==> src/rtl/moon_boss_ctrl_if.sv <==
// Signal bundle between the moon boss phase sequencer and its surroundings
// (collision logic on one side, moon position/sprite datapath on the other).
interface moon_boss_ctrl_if;
   logic       start;
   logic       hit;
   logic [9:0] moon_x;
   logic [9:0] moon_y;
   logic [9:0] player_x;
   logic [9:0] player_y;
   logic       load_pos;
   logic [9:0] load_x;
   logic [9:0] load_y;
   logic       step_x;
   logic       step_y;
   logic       dir_x;
   logic       dir_y;
   logic       tick;
   logic       moon_visible;
   logic [7:0] boss_hp;
   logic [2:0] state;
   logic       boss_dead;

   modport master (
      input  start, hit, moon_x, moon_y, player_x, player_y,
      output load_pos, load_x, load_y, step_x, step_y, dir_x, dir_y,
             tick, moon_visible, boss_hp, state, boss_dead
   );

   modport slave (
      output start, hit, moon_x, moon_y, player_x, player_y,
      input  load_pos, load_x, load_y, step_x, step_y, dir_x, dir_y,
             tick, moon_visible, boss_hp, state, boss_dead
   );
endinterface

==> src/rtl/moon_boss_ctrl.sv <==
// Moon boss phase sequencer: motion tick, entry/chase/dwell stepping,
// HP and invulnerability tracking, and sprite visibility/blink gating.
module moon_boss_ctrl #(
   parameter int unsigned TICK_DIV     = 500000,
   parameter int unsigned DWELL_TICKS  = 200,
   parameter int unsigned HP_INIT      = 32,
   parameter int unsigned IFRAME_TICKS = 50,
   parameter int unsigned DEATH_TICKS  = 128,
   parameter int unsigned START_X      = 192,
   parameter int unsigned ENTRY_Y      = 100,
   parameter int unsigned X_MIN        = 64,
   parameter int unsigned X_MAX        = 320,
   parameter int unsigned Y_MIN        = 64,
   parameter int unsigned Y_MAX        = 384
) (
   input  logic             clk,
   input  logic             reset,
   moon_boss_ctrl_if.master bus
);

   typedef enum logic [2:0] {
      S_IDLE  = 3'd0,
      S_ENTER = 3'd1,
      S_CHASE = 3'd2,
      S_DWELL = 3'd3,
      S_DYING = 3'd4,
      S_DONE  = 3'd5
   } state_e;

   localparam int unsigned PSC_W = (TICK_DIV > 1) ? $clog2(TICK_DIV) : 1;
   localparam int unsigned CW    = 16;

   state_e           state_q;
   logic [PSC_W-1:0] psc_q;
   logic             tick_q;
   logic             load_q;
   logic             moved_q;
   logic             dir_x_q;
   logic             dir_y_q;
   logic [CW-1:0]    dwell_q;
   logic [CW-1:0]    death_q;
   logic [CW-1:0]    ifr_q;
   logic [7:0]       hp_q;

   logic on_border, park, start_ok, hit_ok, rdx, rdy;

   always_comb begin
      on_border = (bus.moon_x <= 10'(X_MIN)) | (bus.moon_x >= 10'(X_MAX)) |
                  (bus.moon_y <= 10'(Y_MIN)) | (bus.moon_y >= 10'(Y_MAX));
      park      = on_border & moved_q;
      start_ok  = bus.start & ((state_q == S_IDLE) | (state_q == S_DONE));
      hit_ok    = bus.hit & ((state_q == S_CHASE) | (state_q == S_DWELL)) & (ifr_q == '0);
      // Aim at the player, but a border always pushes the moon back inside.
      rdx = (bus.moon_x < bus.player_x);
      if (bus.moon_x <= 10'(X_MIN))      rdx = 1'b1;
      else if (bus.moon_x >= 10'(X_MAX)) rdx = 1'b0;
      rdy = (bus.moon_y < bus.player_y);
      if (bus.moon_y <= 10'(Y_MIN))      rdy = 1'b1;
      else if (bus.moon_y >= 10'(Y_MAX)) rdy = 1'b0;
   end

   always_ff @(posedge clk or posedge reset) begin
      if (reset) begin
         psc_q  <= '0;
         tick_q <= 1'b0;
      end else if (psc_q == PSC_W'(TICK_DIV - 1)) begin
         psc_q  <= '0;
         tick_q <= 1'b1;
      end else begin
         psc_q  <= psc_q + PSC_W'(1);
         tick_q <= 1'b0;
      end
   end

   always_ff @(posedge clk or posedge reset) begin
      if (reset) begin
         state_q <= S_IDLE;
         load_q  <= 1'b0;
         moved_q <= 1'b0;
         dir_x_q <= 1'b1;
         dir_y_q <= 1'b1;
         dwell_q <= '0;
         death_q <= '0;
         ifr_q   <= '0;
         hp_q    <= '0;
      end else begin
         load_q <= start_ok;
         if (start_ok) begin
            state_q <= S_ENTER;
            hp_q    <= 8'(HP_INIT);
            ifr_q   <= '0;
            moved_q <= 1'b0;
            dir_x_q <= 1'b1;
            dir_y_q <= 1'b1;
            dwell_q <= '0;
            death_q <= '0;
         end else begin
            if (tick_q) begin
               case (state_q)
                  S_ENTER: if (bus.moon_y >= 10'(ENTRY_Y)) begin
                     dir_x_q <= rdx;
                     dir_y_q <= rdy;
                     moved_q <= 1'b0;
                     state_q <= S_CHASE;
                  end
                  S_CHASE: if (park) begin
                     state_q <= S_DWELL;
                     dwell_q <= '0;
                  end else begin
                     moved_q <= 1'b1;
                  end
                  S_DWELL: if (dwell_q == CW'(DWELL_TICKS - 1)) begin
                     dir_x_q <= rdx;
                     dir_y_q <= rdy;
                     moved_q <= 1'b0;
                     state_q <= S_CHASE;
                  end else if (dwell_q != '1) begin
                     dwell_q <= dwell_q + CW'(1);
                  end
                  S_DYING: begin
                     if (death_q == CW'(DEATH_TICKS - 1)) state_q <= S_DONE;
                     if (death_q != '1) death_q <= death_q + CW'(1);
                  end
                  default: ;
               endcase
            end
            // Last HP overrides whatever phase change the tick requested.
            if (hit_ok) begin
               ifr_q <= CW'(IFRAME_TICKS);
               if (hp_q != '0) hp_q <= hp_q - 8'd1;
               if (hp_q == 8'd1) begin
                  state_q <= S_DYING;
                  death_q <= '0;
               end
            end else if (tick_q && (ifr_q != '0)) begin
               ifr_q <= ifr_q - CW'(1);
            end
         end
      end
   end

   always_comb begin
      bus.moon_visible = 1'b0;
      case (state_q)
         S_ENTER, S_CHASE, S_DWELL: bus.moon_visible = (ifr_q == '0) | ifr_q[2];
         S_DYING:                   bus.moon_visible = death_q[3];
         default:                   bus.moon_visible = 1'b0;
      endcase
   end

   assign bus.tick      = tick_q;
   assign bus.load_pos  = load_q;
   assign bus.load_x    = 10'(START_X);
   assign bus.load_y    = '0;
   assign bus.step_x    = tick_q & (state_q == S_CHASE) & ~park;
   assign bus.step_y    = tick_q & (((state_q == S_ENTER) & (bus.moon_y < 10'(ENTRY_Y))) |
                                    ((state_q == S_CHASE) & ~park));
   assign bus.dir_x     = dir_x_q;
   assign bus.dir_y     = dir_y_q;
   assign bus.boss_hp   = hp_q;
   assign bus.state     = state_q;
   assign bus.boss_dead = (state_q == S_DONE);

endmodule
==> src/flat_wrapper.sv <==
// flat-port wrapper written by rule: the top's interface ports become plain ports
module moon_boss_ctrl_flat 
#(
   parameter int unsigned TICK_DIV     = 500000,
   parameter int unsigned DWELL_TICKS  = 200,
   parameter int unsigned HP_INIT      = 32,
   parameter int unsigned IFRAME_TICKS = 50,
   parameter int unsigned DEATH_TICKS  = 128,
   parameter int unsigned START_X      = 192,
   parameter int unsigned ENTRY_Y      = 100,
   parameter int unsigned X_MIN        = 64,
   parameter int unsigned X_MAX        = 320,
   parameter int unsigned Y_MIN        = 64,
   parameter int unsigned Y_MAX        = 384
)
  (clk, reset, bus_start, bus_hit, bus_moon_x, bus_moon_y, bus_player_x, bus_player_y, bus_load_pos, bus_load_x, bus_load_y, bus_step_x, bus_step_y, bus_dir_x, bus_dir_y, bus_tick, bus_moon_visible, bus_boss_hp, bus_state, bus_boss_dead);
  moon_boss_ctrl_if bus_i ();
  input  logic clk;
  input  logic reset;
  input wire logic [$bits(bus_i.start)-1:0] bus_start;
  input wire logic [$bits(bus_i.hit)-1:0] bus_hit;
  input wire logic [$bits(bus_i.moon_x)-1:0] bus_moon_x;
  input wire logic [$bits(bus_i.moon_y)-1:0] bus_moon_y;
  input wire logic [$bits(bus_i.player_x)-1:0] bus_player_x;
  input wire logic [$bits(bus_i.player_y)-1:0] bus_player_y;
  output wire logic [$bits(bus_i.load_pos)-1:0] bus_load_pos;
  output wire logic [$bits(bus_i.load_x)-1:0] bus_load_x;
  output wire logic [$bits(bus_i.load_y)-1:0] bus_load_y;
  output wire logic [$bits(bus_i.step_x)-1:0] bus_step_x;
  output wire logic [$bits(bus_i.step_y)-1:0] bus_step_y;
  output wire logic [$bits(bus_i.dir_x)-1:0] bus_dir_x;
  output wire logic [$bits(bus_i.dir_y)-1:0] bus_dir_y;
  output wire logic [$bits(bus_i.tick)-1:0] bus_tick;
  output wire logic [$bits(bus_i.moon_visible)-1:0] bus_moon_visible;
  output wire logic [$bits(bus_i.boss_hp)-1:0] bus_boss_hp;
  output wire logic [$bits(bus_i.state)-1:0] bus_state;
  output wire logic [$bits(bus_i.boss_dead)-1:0] bus_boss_dead;
  assign bus_i.start = bus_start;
  assign bus_i.hit = bus_hit;
  assign bus_i.moon_x = bus_moon_x;
  assign bus_i.moon_y = bus_moon_y;
  assign bus_i.player_x = bus_player_x;
  assign bus_i.player_y = bus_player_y;
  assign bus_load_pos = bus_i.load_pos;
  assign bus_load_x = bus_i.load_x;
  assign bus_load_y = bus_i.load_y;
  assign bus_step_x = bus_i.step_x;
  assign bus_step_y = bus_i.step_y;
  assign bus_dir_x = bus_i.dir_x;
  assign bus_dir_y = bus_i.dir_y;
  assign bus_tick = bus_i.tick;
  assign bus_moon_visible = bus_i.moon_visible;
  assign bus_boss_hp = bus_i.boss_hp;
  assign bus_state = bus_i.state;
  assign bus_boss_dead = bus_i.boss_dead;
  moon_boss_ctrl #(.TICK_DIV(TICK_DIV), .DWELL_TICKS(DWELL_TICKS), .HP_INIT(HP_INIT), .IFRAME_TICKS(IFRAME_TICKS), .DEATH_TICKS(DEATH_TICKS), .START_X(START_X), .ENTRY_Y(ENTRY_Y), .X_MIN(X_MIN), .X_MAX(X_MAX), .Y_MIN(Y_MIN), .Y_MAX(Y_MAX)) u_core (.clk(clk), .reset(reset), .bus(bus_i));
endmodule
==> config.mk <==
export PLATFORM = ihp-sg13g2
export DESIGN_NAME = moon_boss_ctrl_flat
export DESIGN_NICKNAME = d
export VERILOG_FILES = /design/src/rtl/moon_boss_ctrl_if.sv /design/src/rtl/moon_boss_ctrl.sv /design/src/flat_wrapper.sv
export SDC_FILE = /design/constraint.sdc
export NUM_CORES = 1
export LEC_CHECK = 0
export ABC_AREA = 1
export BUFFER_PORTS_ARGS = -buffer_cell sg13g2_buf_2
export CAP_MARGIN = 20
export CORE_MARGIN = 20
export CORE_UTILIZATION = 35
export DETAILED_ROUTE_END_ITERATION = 10
export GPL_ROUTABILITY_DRIVEN = 0
export SYNTH_ARGS = -nofsm -noshare
export SYNTH_HDL_FRONTEND = slang
export SYNTH_SLANG_ARGS = --single-unit
==> constraint.sdc <==
create_clock -name clk -period 4.1 [get_ports clk]
set_input_delay 0.41 -clock clk [delete_from_list [all_inputs] [get_ports clk]]
set_output_delay 0.41 -clock clk [all_outputs]
set_load 0.1 [all_outputs]
==> impl_metrics.json, run 1 <==
{
  "fanout_violations": 1,
  "ys_ff_latch": 83,
  "r2r_end": "u_core.death_q[5]",
  "well_tap_count": 0,
  "peakVddDrop_uv": 7890,
  "tightest_slew_ns": 0.320,
  "max_slew_margin_pct": 87.2,
  "worstSetupPathType": "flip-flop to primary output",
  "grt_overflow": 0,
  "design.core.area_um2": 25600,
  "r2r_start": "u_core.ifr_q[0]",
  "postSynthCellCount": 679,
  "synth_compound_area_share_pct": 8.46,
  "synth-xor-area-share_pct": 3.02,
  "synth.avg_cell_area_um2": 13.4,
  "drc": 0,
  "viasPerCell": 5.68,
  "place_area_um2": 9740,
  "start_util_pct": 35.6,
  "syn2layout_area_growth_pct": 15.7,
  "route.metal4.wl_um": 201,
  "row_count": 42,
  "cp_slowest_cell": "buf_2",
  "cp_max_fo": 4,
  "synth_comb_area_leader": "simple AND/OR/NAND/NOR gates",
  "firstDrtPassIters": 4,
  "grt_pass1_wl_um": 26600,
  "max_cap_viol_count": 0,
  "antenna_cells": 0,
  "max_freq_mhz": 425,
  "ys_types": 33,
  "track_usage_pct": 5.60,
  "worstSetupEndpointType": "primary output",
  "dp.cells": 757,
  "drt-total-wl_um": 16400,
  "cts_resized": 0,
  "grt_pass1_vias": 4618,
  "hold_class": "flip-flop to flip-flop",
  "rsz0062_at_grt": "false",
  "startpoint": "u_core.ifr_q[0]",
  "clockBufferDepth": 2,
  "final_area_um2": 10600,
  "place_hpwl_um": 12900,
  "num_vias": 4468,
  "cp-start-kind": "flip-flop",
  "antenna_found_initial": 0,
  "outcome": "finished, violations left",
  "setup_violations": 0,
  "synth_top_cell_area_share_pct": 44.6,
  "grt_max_degree": 17,
  "htreeDepth": 4,
  "wl_per_cell_um": 20.9,
  "clk_latency_ns": 0.30,
  "r2r_slack_ns": 2.04,
  "p_leak_nw": 991,
  "cp.required_ns": 3.69,
  "finalSetupTns_ns": 0,
  "drive_above_1_share_pct": 15.2,
  "ys.warnings.count": 1,
  "cts_hold_buf": 0,
  "die_height_um": 201,
  "skew_ns": 0.00942,
  "worstPathArrival_ns": 1.94,
  "stdcell_count": 787,
  "finalHoldViolations": 0,
  "period_needed_ns": 2.35,
  "die_w_um": 201,
  "drt_iter0_drc": 171,
  "path_cells": "nor2_2 -> nand4_1 -> nor3_2 -> nand4_1 -> nor3_2 -> nand4_1 -> nor2_1 -> o21ai_1 -> o21ai_1 -> buf_2",
  "synth-simple-area-share_pct": 34.3,
  "clock-sinks": 83,
  "cp-endpoint": "bus_moon_visible",
  "cts_setup_buffers": 0,
  "max_stage_delay_ns": 0.25,
  "holdWs_ns": 0.277,
  "portBuffers": 62,
  "period_share_pct": 57.3,
  "cts_root_buf": "buf_8",
  "fin_nets": 820,
  "p_per_area_nw_per_um2": 189,
  "clkSlewWorstSetupHoldPaths_ns": 0.03,
  "crit_top_cell": "nand4_1",
  "dieArea_um2": 40600,
  "route.metal3.wl_um": 7940,
  "finalMaxSlewViolations": 0,
  "syn_area_um2": 9130,
  "synthMuxAreaShare_pct": 0.199,
  "violations": "max-fanout violations",
  "ioPinCount": 83,
  "tritoncts": "done",
  "final_util_pct": 41.2,
  "ant_nets": 0,
  "synthTopCellsByArea": "dfrbpq_1, nand2_1, inv_1",
  "yosysSeqAreaShare_pct": 44.6,
  "cts_buffers": 17,
  "metal2_length_um": 8310,
  "r2r_cells": 12,
  "synth_top_cell_by_area": "dfrbpq_1"
}
==> worst min path at each step <==
stage / start / end / slack (ns) / depth (start not counted)
4_1_cts: u_core.psc_q[3] / u_core.psc_q[3] / 0.28 / 1
6_report: u_core.psc_q[3] / u_core.psc_q[3] / 0.28 / 1
5_1_grt: u_core.psc_q[3] / u_core.psc_q[3] / 0.29 / 1
3_5_place_dp: u_core.psc_q[3] / u_core.psc_q[3] / 0.27 / 1
3_3_place_gp: u_core.psc_q[3] / u_core.psc_q[3] / 0.27 / 1
2_1_floorplan: u_core.psc_q[0] / u_core.psc_q[0] / 0.26 / 1
==> cells in the mapped netlist, drive strengths merged <==
cell type / count
nand2: 134
inv: 98
dfrbpq: 83
nor2: 74
nand3: 52
a21oi: 47
nor3: 36
buf: 33
o21ai: 21
nand4: 18
nand2b: 15
xnor2: 15
nor4: 14
a22oi: 12
nor2b: 11
and2: 4
xor2: 4
a21o: 2
nand3b: 2
and3: 1
mux2: 1
tiehi: 1
tielo: 1
==> layer usage <==
metal / GRT usage, % / part of all wire (%)
Metal5: 0 / 0
Metal4: 0 / 1.2
Metal3: 9.64 / 48
Metal2: 13.1 / 51
==> layout by cell type (no fill, tap or decap), types with 15 or more instances in the layout <==
cell / netlist / layout
nor2_1: 64 / 64
nor3_1: 29 / 29
tielo: 1 / 18
buf_1: 27 / 31
xnor2_1: 15 / 15
nand2b_1: 15 / 15
nand2_1: 119 / 119
buf_16: 0 / 16
nand4_1: 18 / 18
a21oi_1: 47 / 47
o21ai_1: 21 / 21
nand3_1: 52 / 52
inv_1: 92 / 105
nand2_2: 15 / 15
dfrbpq_1: 83 / 83
buf_2: 1 / 62
==> worst max-delay path: cells and delay by family (launching register included) <==
kind,cells,cell delay (ns)
AND/OR/NAND/NOR,7,1.06
flip-flops,1,0.21
AO/OA/AOI/OAI,2,0.14
buffers and inverters,1,0.25
==> power breakdown <==
group,internal [mW],switching [mW]
combinational,0.0205,0.0637
clock,0.593,0.266
sequential,1.05,0
==> final cells by class <==
| cell class | instances | area (um^2) |
|---|---|---|
| Sequential cell | 83 | 4070 |
| Multi-Input combinational cell | 463 | 4190 |
| Inverter | 98 | 548 |
| Clock buffer | 17 | 749 |
| Clock inverter | 13 | 70.8 |
| Fill cell | 1614 | 15000 |
| Timing Repair Buffer | 93 | 787 |
| Tie cell | 20 | 145 |
==> registers in the layout (all words and copies together), names as in the netlist <==
register / flops
u_core.death_q: 16
u_core.bus.dir_x: 1
u_core.bus.tick: 1
u_core.bus.boss_hp: 8
u_core.ifr_q: 16
u_core.psc_q: 19
u_core.dwell_q: 16
u_core.bus.dir_y: 1
u_core.moved_q: 1
u_core.bus.state: 3
u_core.bus.load_pos: 1
==> cells by family after synthesis <==
logic type,Yosys count
compound gates,82
other cells,2
simple gates,361
mux,1
buf+inv,131
flops,83
xor+xnor,19
==> metrics by stage <==
stage | total power, mW | setup WS (ns)
6_report | 1.99 | 1.75
5_1_grt | 2.05 | 1.51
3_5_place_dp | 1.14 | 2.06
3_3_place_gp | 1.14 | 2.09
2_1_floorplan | 1.12 | 2.04
4_1_cts | 2.00 | 1.73
No activity file was read; power rests on OpenSTA's default activity.
==> run 2, diff against run 1 <==
Clock period 4.1 ns to 2.4 ns, I/O delays scaled along.
==> run 2 against run 1 <==
Effect of this change:
- the flow still finishes with violations (max-fanout violations)
- global-route usage hardly changed
- final area is 0.27% higher
- die area stayed put
- via count is 0.47% lower
- worst setup slack worse by 1.5 ns
- critical path depth is 1 higher
- sequential power is 70% higher
- first-iteration DRC count is 3.5% lower
- cell count is 0.25% higher
- utilization is 0.11 points higher
- non-clock buffer count is 2 higher
==> impl_metrics.json, run 2 (synthesis gave the netlist of run 1 again) <==
{
  "outcome": "finished, violations left",
  "violations": "max-fanout violations",
  "largest_reg_flops": 19,
  "finalHoldViolations": 0,
  "track_usage_pct": 5.56,
  "cts_hold_buf": 0,
  "clk_latency_ns": 0.30,
  "well_tap_count": 0,
  "final-seq-area_um2": 4070,
  "grt_overflow": 0,
  "grt_pass1_vias": 4603,
  "drive_above_1_share_pct": 15.5,
  "grt_pass1_wl_um": 26700,
  "multiInputGateArea_um2": 4190,
  "cp-start-kind": "flip-flop",
  "cp_max_fo": 4,
  "place_hpwl_um": 13000,
  "setup_violations": 0,
  "path_cells": "nor2_2 -> nand4_1 -> buf_4 -> nor3_2 -> nand4_1 -> nor3_2 -> nand4_1 -> nor2_1 -> o21ai_1 -> o21ai_1 -> buf_4",
  "portBuffers": 62,
  "ant_nets": 0,
  "max_freq_mhz": 463,
  "viasPerCell": 5.64,
  "peakVddDrop_uv": 7850,
  "tritoncts": "done",
  "antenna_cells": 0,
  "p_per_area_nw_per_um2": 321,
  "worstSetupPathType": "flip-flop to primary output",
  "p_leak_nw": 992,
  "cts_buffers": 17,
  "skew_ns": 0.00541,
  "max_stage_delay_ns": 0.23,
  "drc": 0,
  "max_cap_viol_count": 0,
  "htreeDepth": 4,
  "die_height_um": 201,
  "clkSlewWorstSetupHoldPaths_ns": 0.03,
  "period_needed_ns": 2.16,
  "finalSetupTns_ns": 0,
  "firstDrtPassIters": 4,
  "rsz0062_at_grt": "false",
  "max_slew_margin_pct": 86.8,
  "cp.required_ns": 2.16,
  "die_w_um": 201,
  "final_util_pct": 41.4,
  "dieArea_um2": 40600,
  "final_cell_mix": "nand2_1, inv_1, dfrbpq_1",
  "cp_slowest_cell": "buf_4",
  "ioPinCount": 83,
  "route.metal4.wl_um": 185,
  "antenna_found_initial": 0,
  "regMostFlops": "u_core.psc_q",
  "worstPathArrival_ns": 1.92,
  "clock-sinks": 83,
  "num_vias": 4447,
  "final_common_cell": "nand2_1",
  "r2r_cells": 16,
  "drt-total-wl_um": 16400,
  "period_share_pct": 90.1,
  "row_count": 42,
  "grt_max_degree": 17,
  "clockBufferDepth": 2,
  "fin_nets": 822,
  "metal2_length_um": 8500,
  "crit_top_cell": "nand4_1",
  "hold_class": "input pin to asynchronous set/reset pin",
  "top_layer_used": "Metal5",
  "syn2layout_area_growth_pct": 16.0,
  "drt_iter0_drc": 165,
  "finalMaxSlewViolations": 0,
  "n_fill_cell": 1605,
  "route.metal3.wl_um": 7730,
  "fanout_violations": 1,
  "cts_root_buf": "buf_8",
  "wl_per_cell_um": 20.8,
  "tightest_slew_ns": 0.332,
  "design.core.area_um2": 25600,
  "start_util_pct": 35.6,
  "worstSetupEndpointType": "primary output"
}
==> run 2: changes by cell type in the layout (fill, tap and decap cells not counted), sizes merged <==
| cell | delta |
|---|---|
| buf | +2 |
==> run 2: final timing paths <==
kind | startpoint | end | slack, ns
worst max-delay path | u_core.ifr_q[0] | bus_moon_visible | 0.24
worst min-delay path | reset | u_core.bus.tick | 0.21
worst max register to register | u_core.bus.state[2] | u_core.death_q[14] | 0.38
worst min register to register | u_core.psc_q[0] | u_core.psc_q[0] | 0.28
max in group asynchronous | reset | u_core.dwell_q[5] | 1.47
min in group clk | bus_player_y[9] | u_core.bus.dir_y | 0.23
==> run 2: worst max-delay path: cells and delay by family, from the launching register on <==
family                 cells  cell delay (ns)
and+or+nand+nor            7             0.92
buffers and inverters      2             0.34
DFF                        1             0.20
AOI/OAI and AO/OA          2             0.16
==> run 2: where the power goes <==
group          total, mW  internal, mW  switching, mW
logic              0.144        0.0354          0.109
clock network       1.47          1.01          0.453
registers           1.79          1.79              0
==> run 2: layout make-up <==
class                           count  area share, %
Clock buffer                       17           7.08
Timing Repair Buffer               95           7.71
Tie cell                           20           1.37
Clock inverter                     13          0.668
Inverter                           98           5.17
Sequential cell                    83           38.4
Multi-Input combinational cell    463           39.6
==> run 2: metrics by stage <==
step	instance area, um^2	instances	setup slack [ns]	power, mW	hold slack [ns]
floorplan	9260	697	0.450	1.91	0.259
global placement	9750	758	0.417	1.94	0.275
detailed placement	9750	758	0.402	1.95	0.276
CTS	10600	788	0.162	3.42	0.210
global route	10600	789	0.0458	3.49	0.228
finish	10600	789	0.238	3.40	0.215
==> run 2: per-layer routing <==
layer | GRT usage [%] | vias up
Metal2 | 13.0 | 1942
Metal4 | 0 | 2
Metal3 | 9.58 | 52
Metal5 | 0 | -
Metal1 | - | 2451
==> run 2: repair_timing <==
action,4_1_cts,5_1_grt
resized for setup,0,1
endpoints found under the setup margin,0,1
setup buffers,0,1
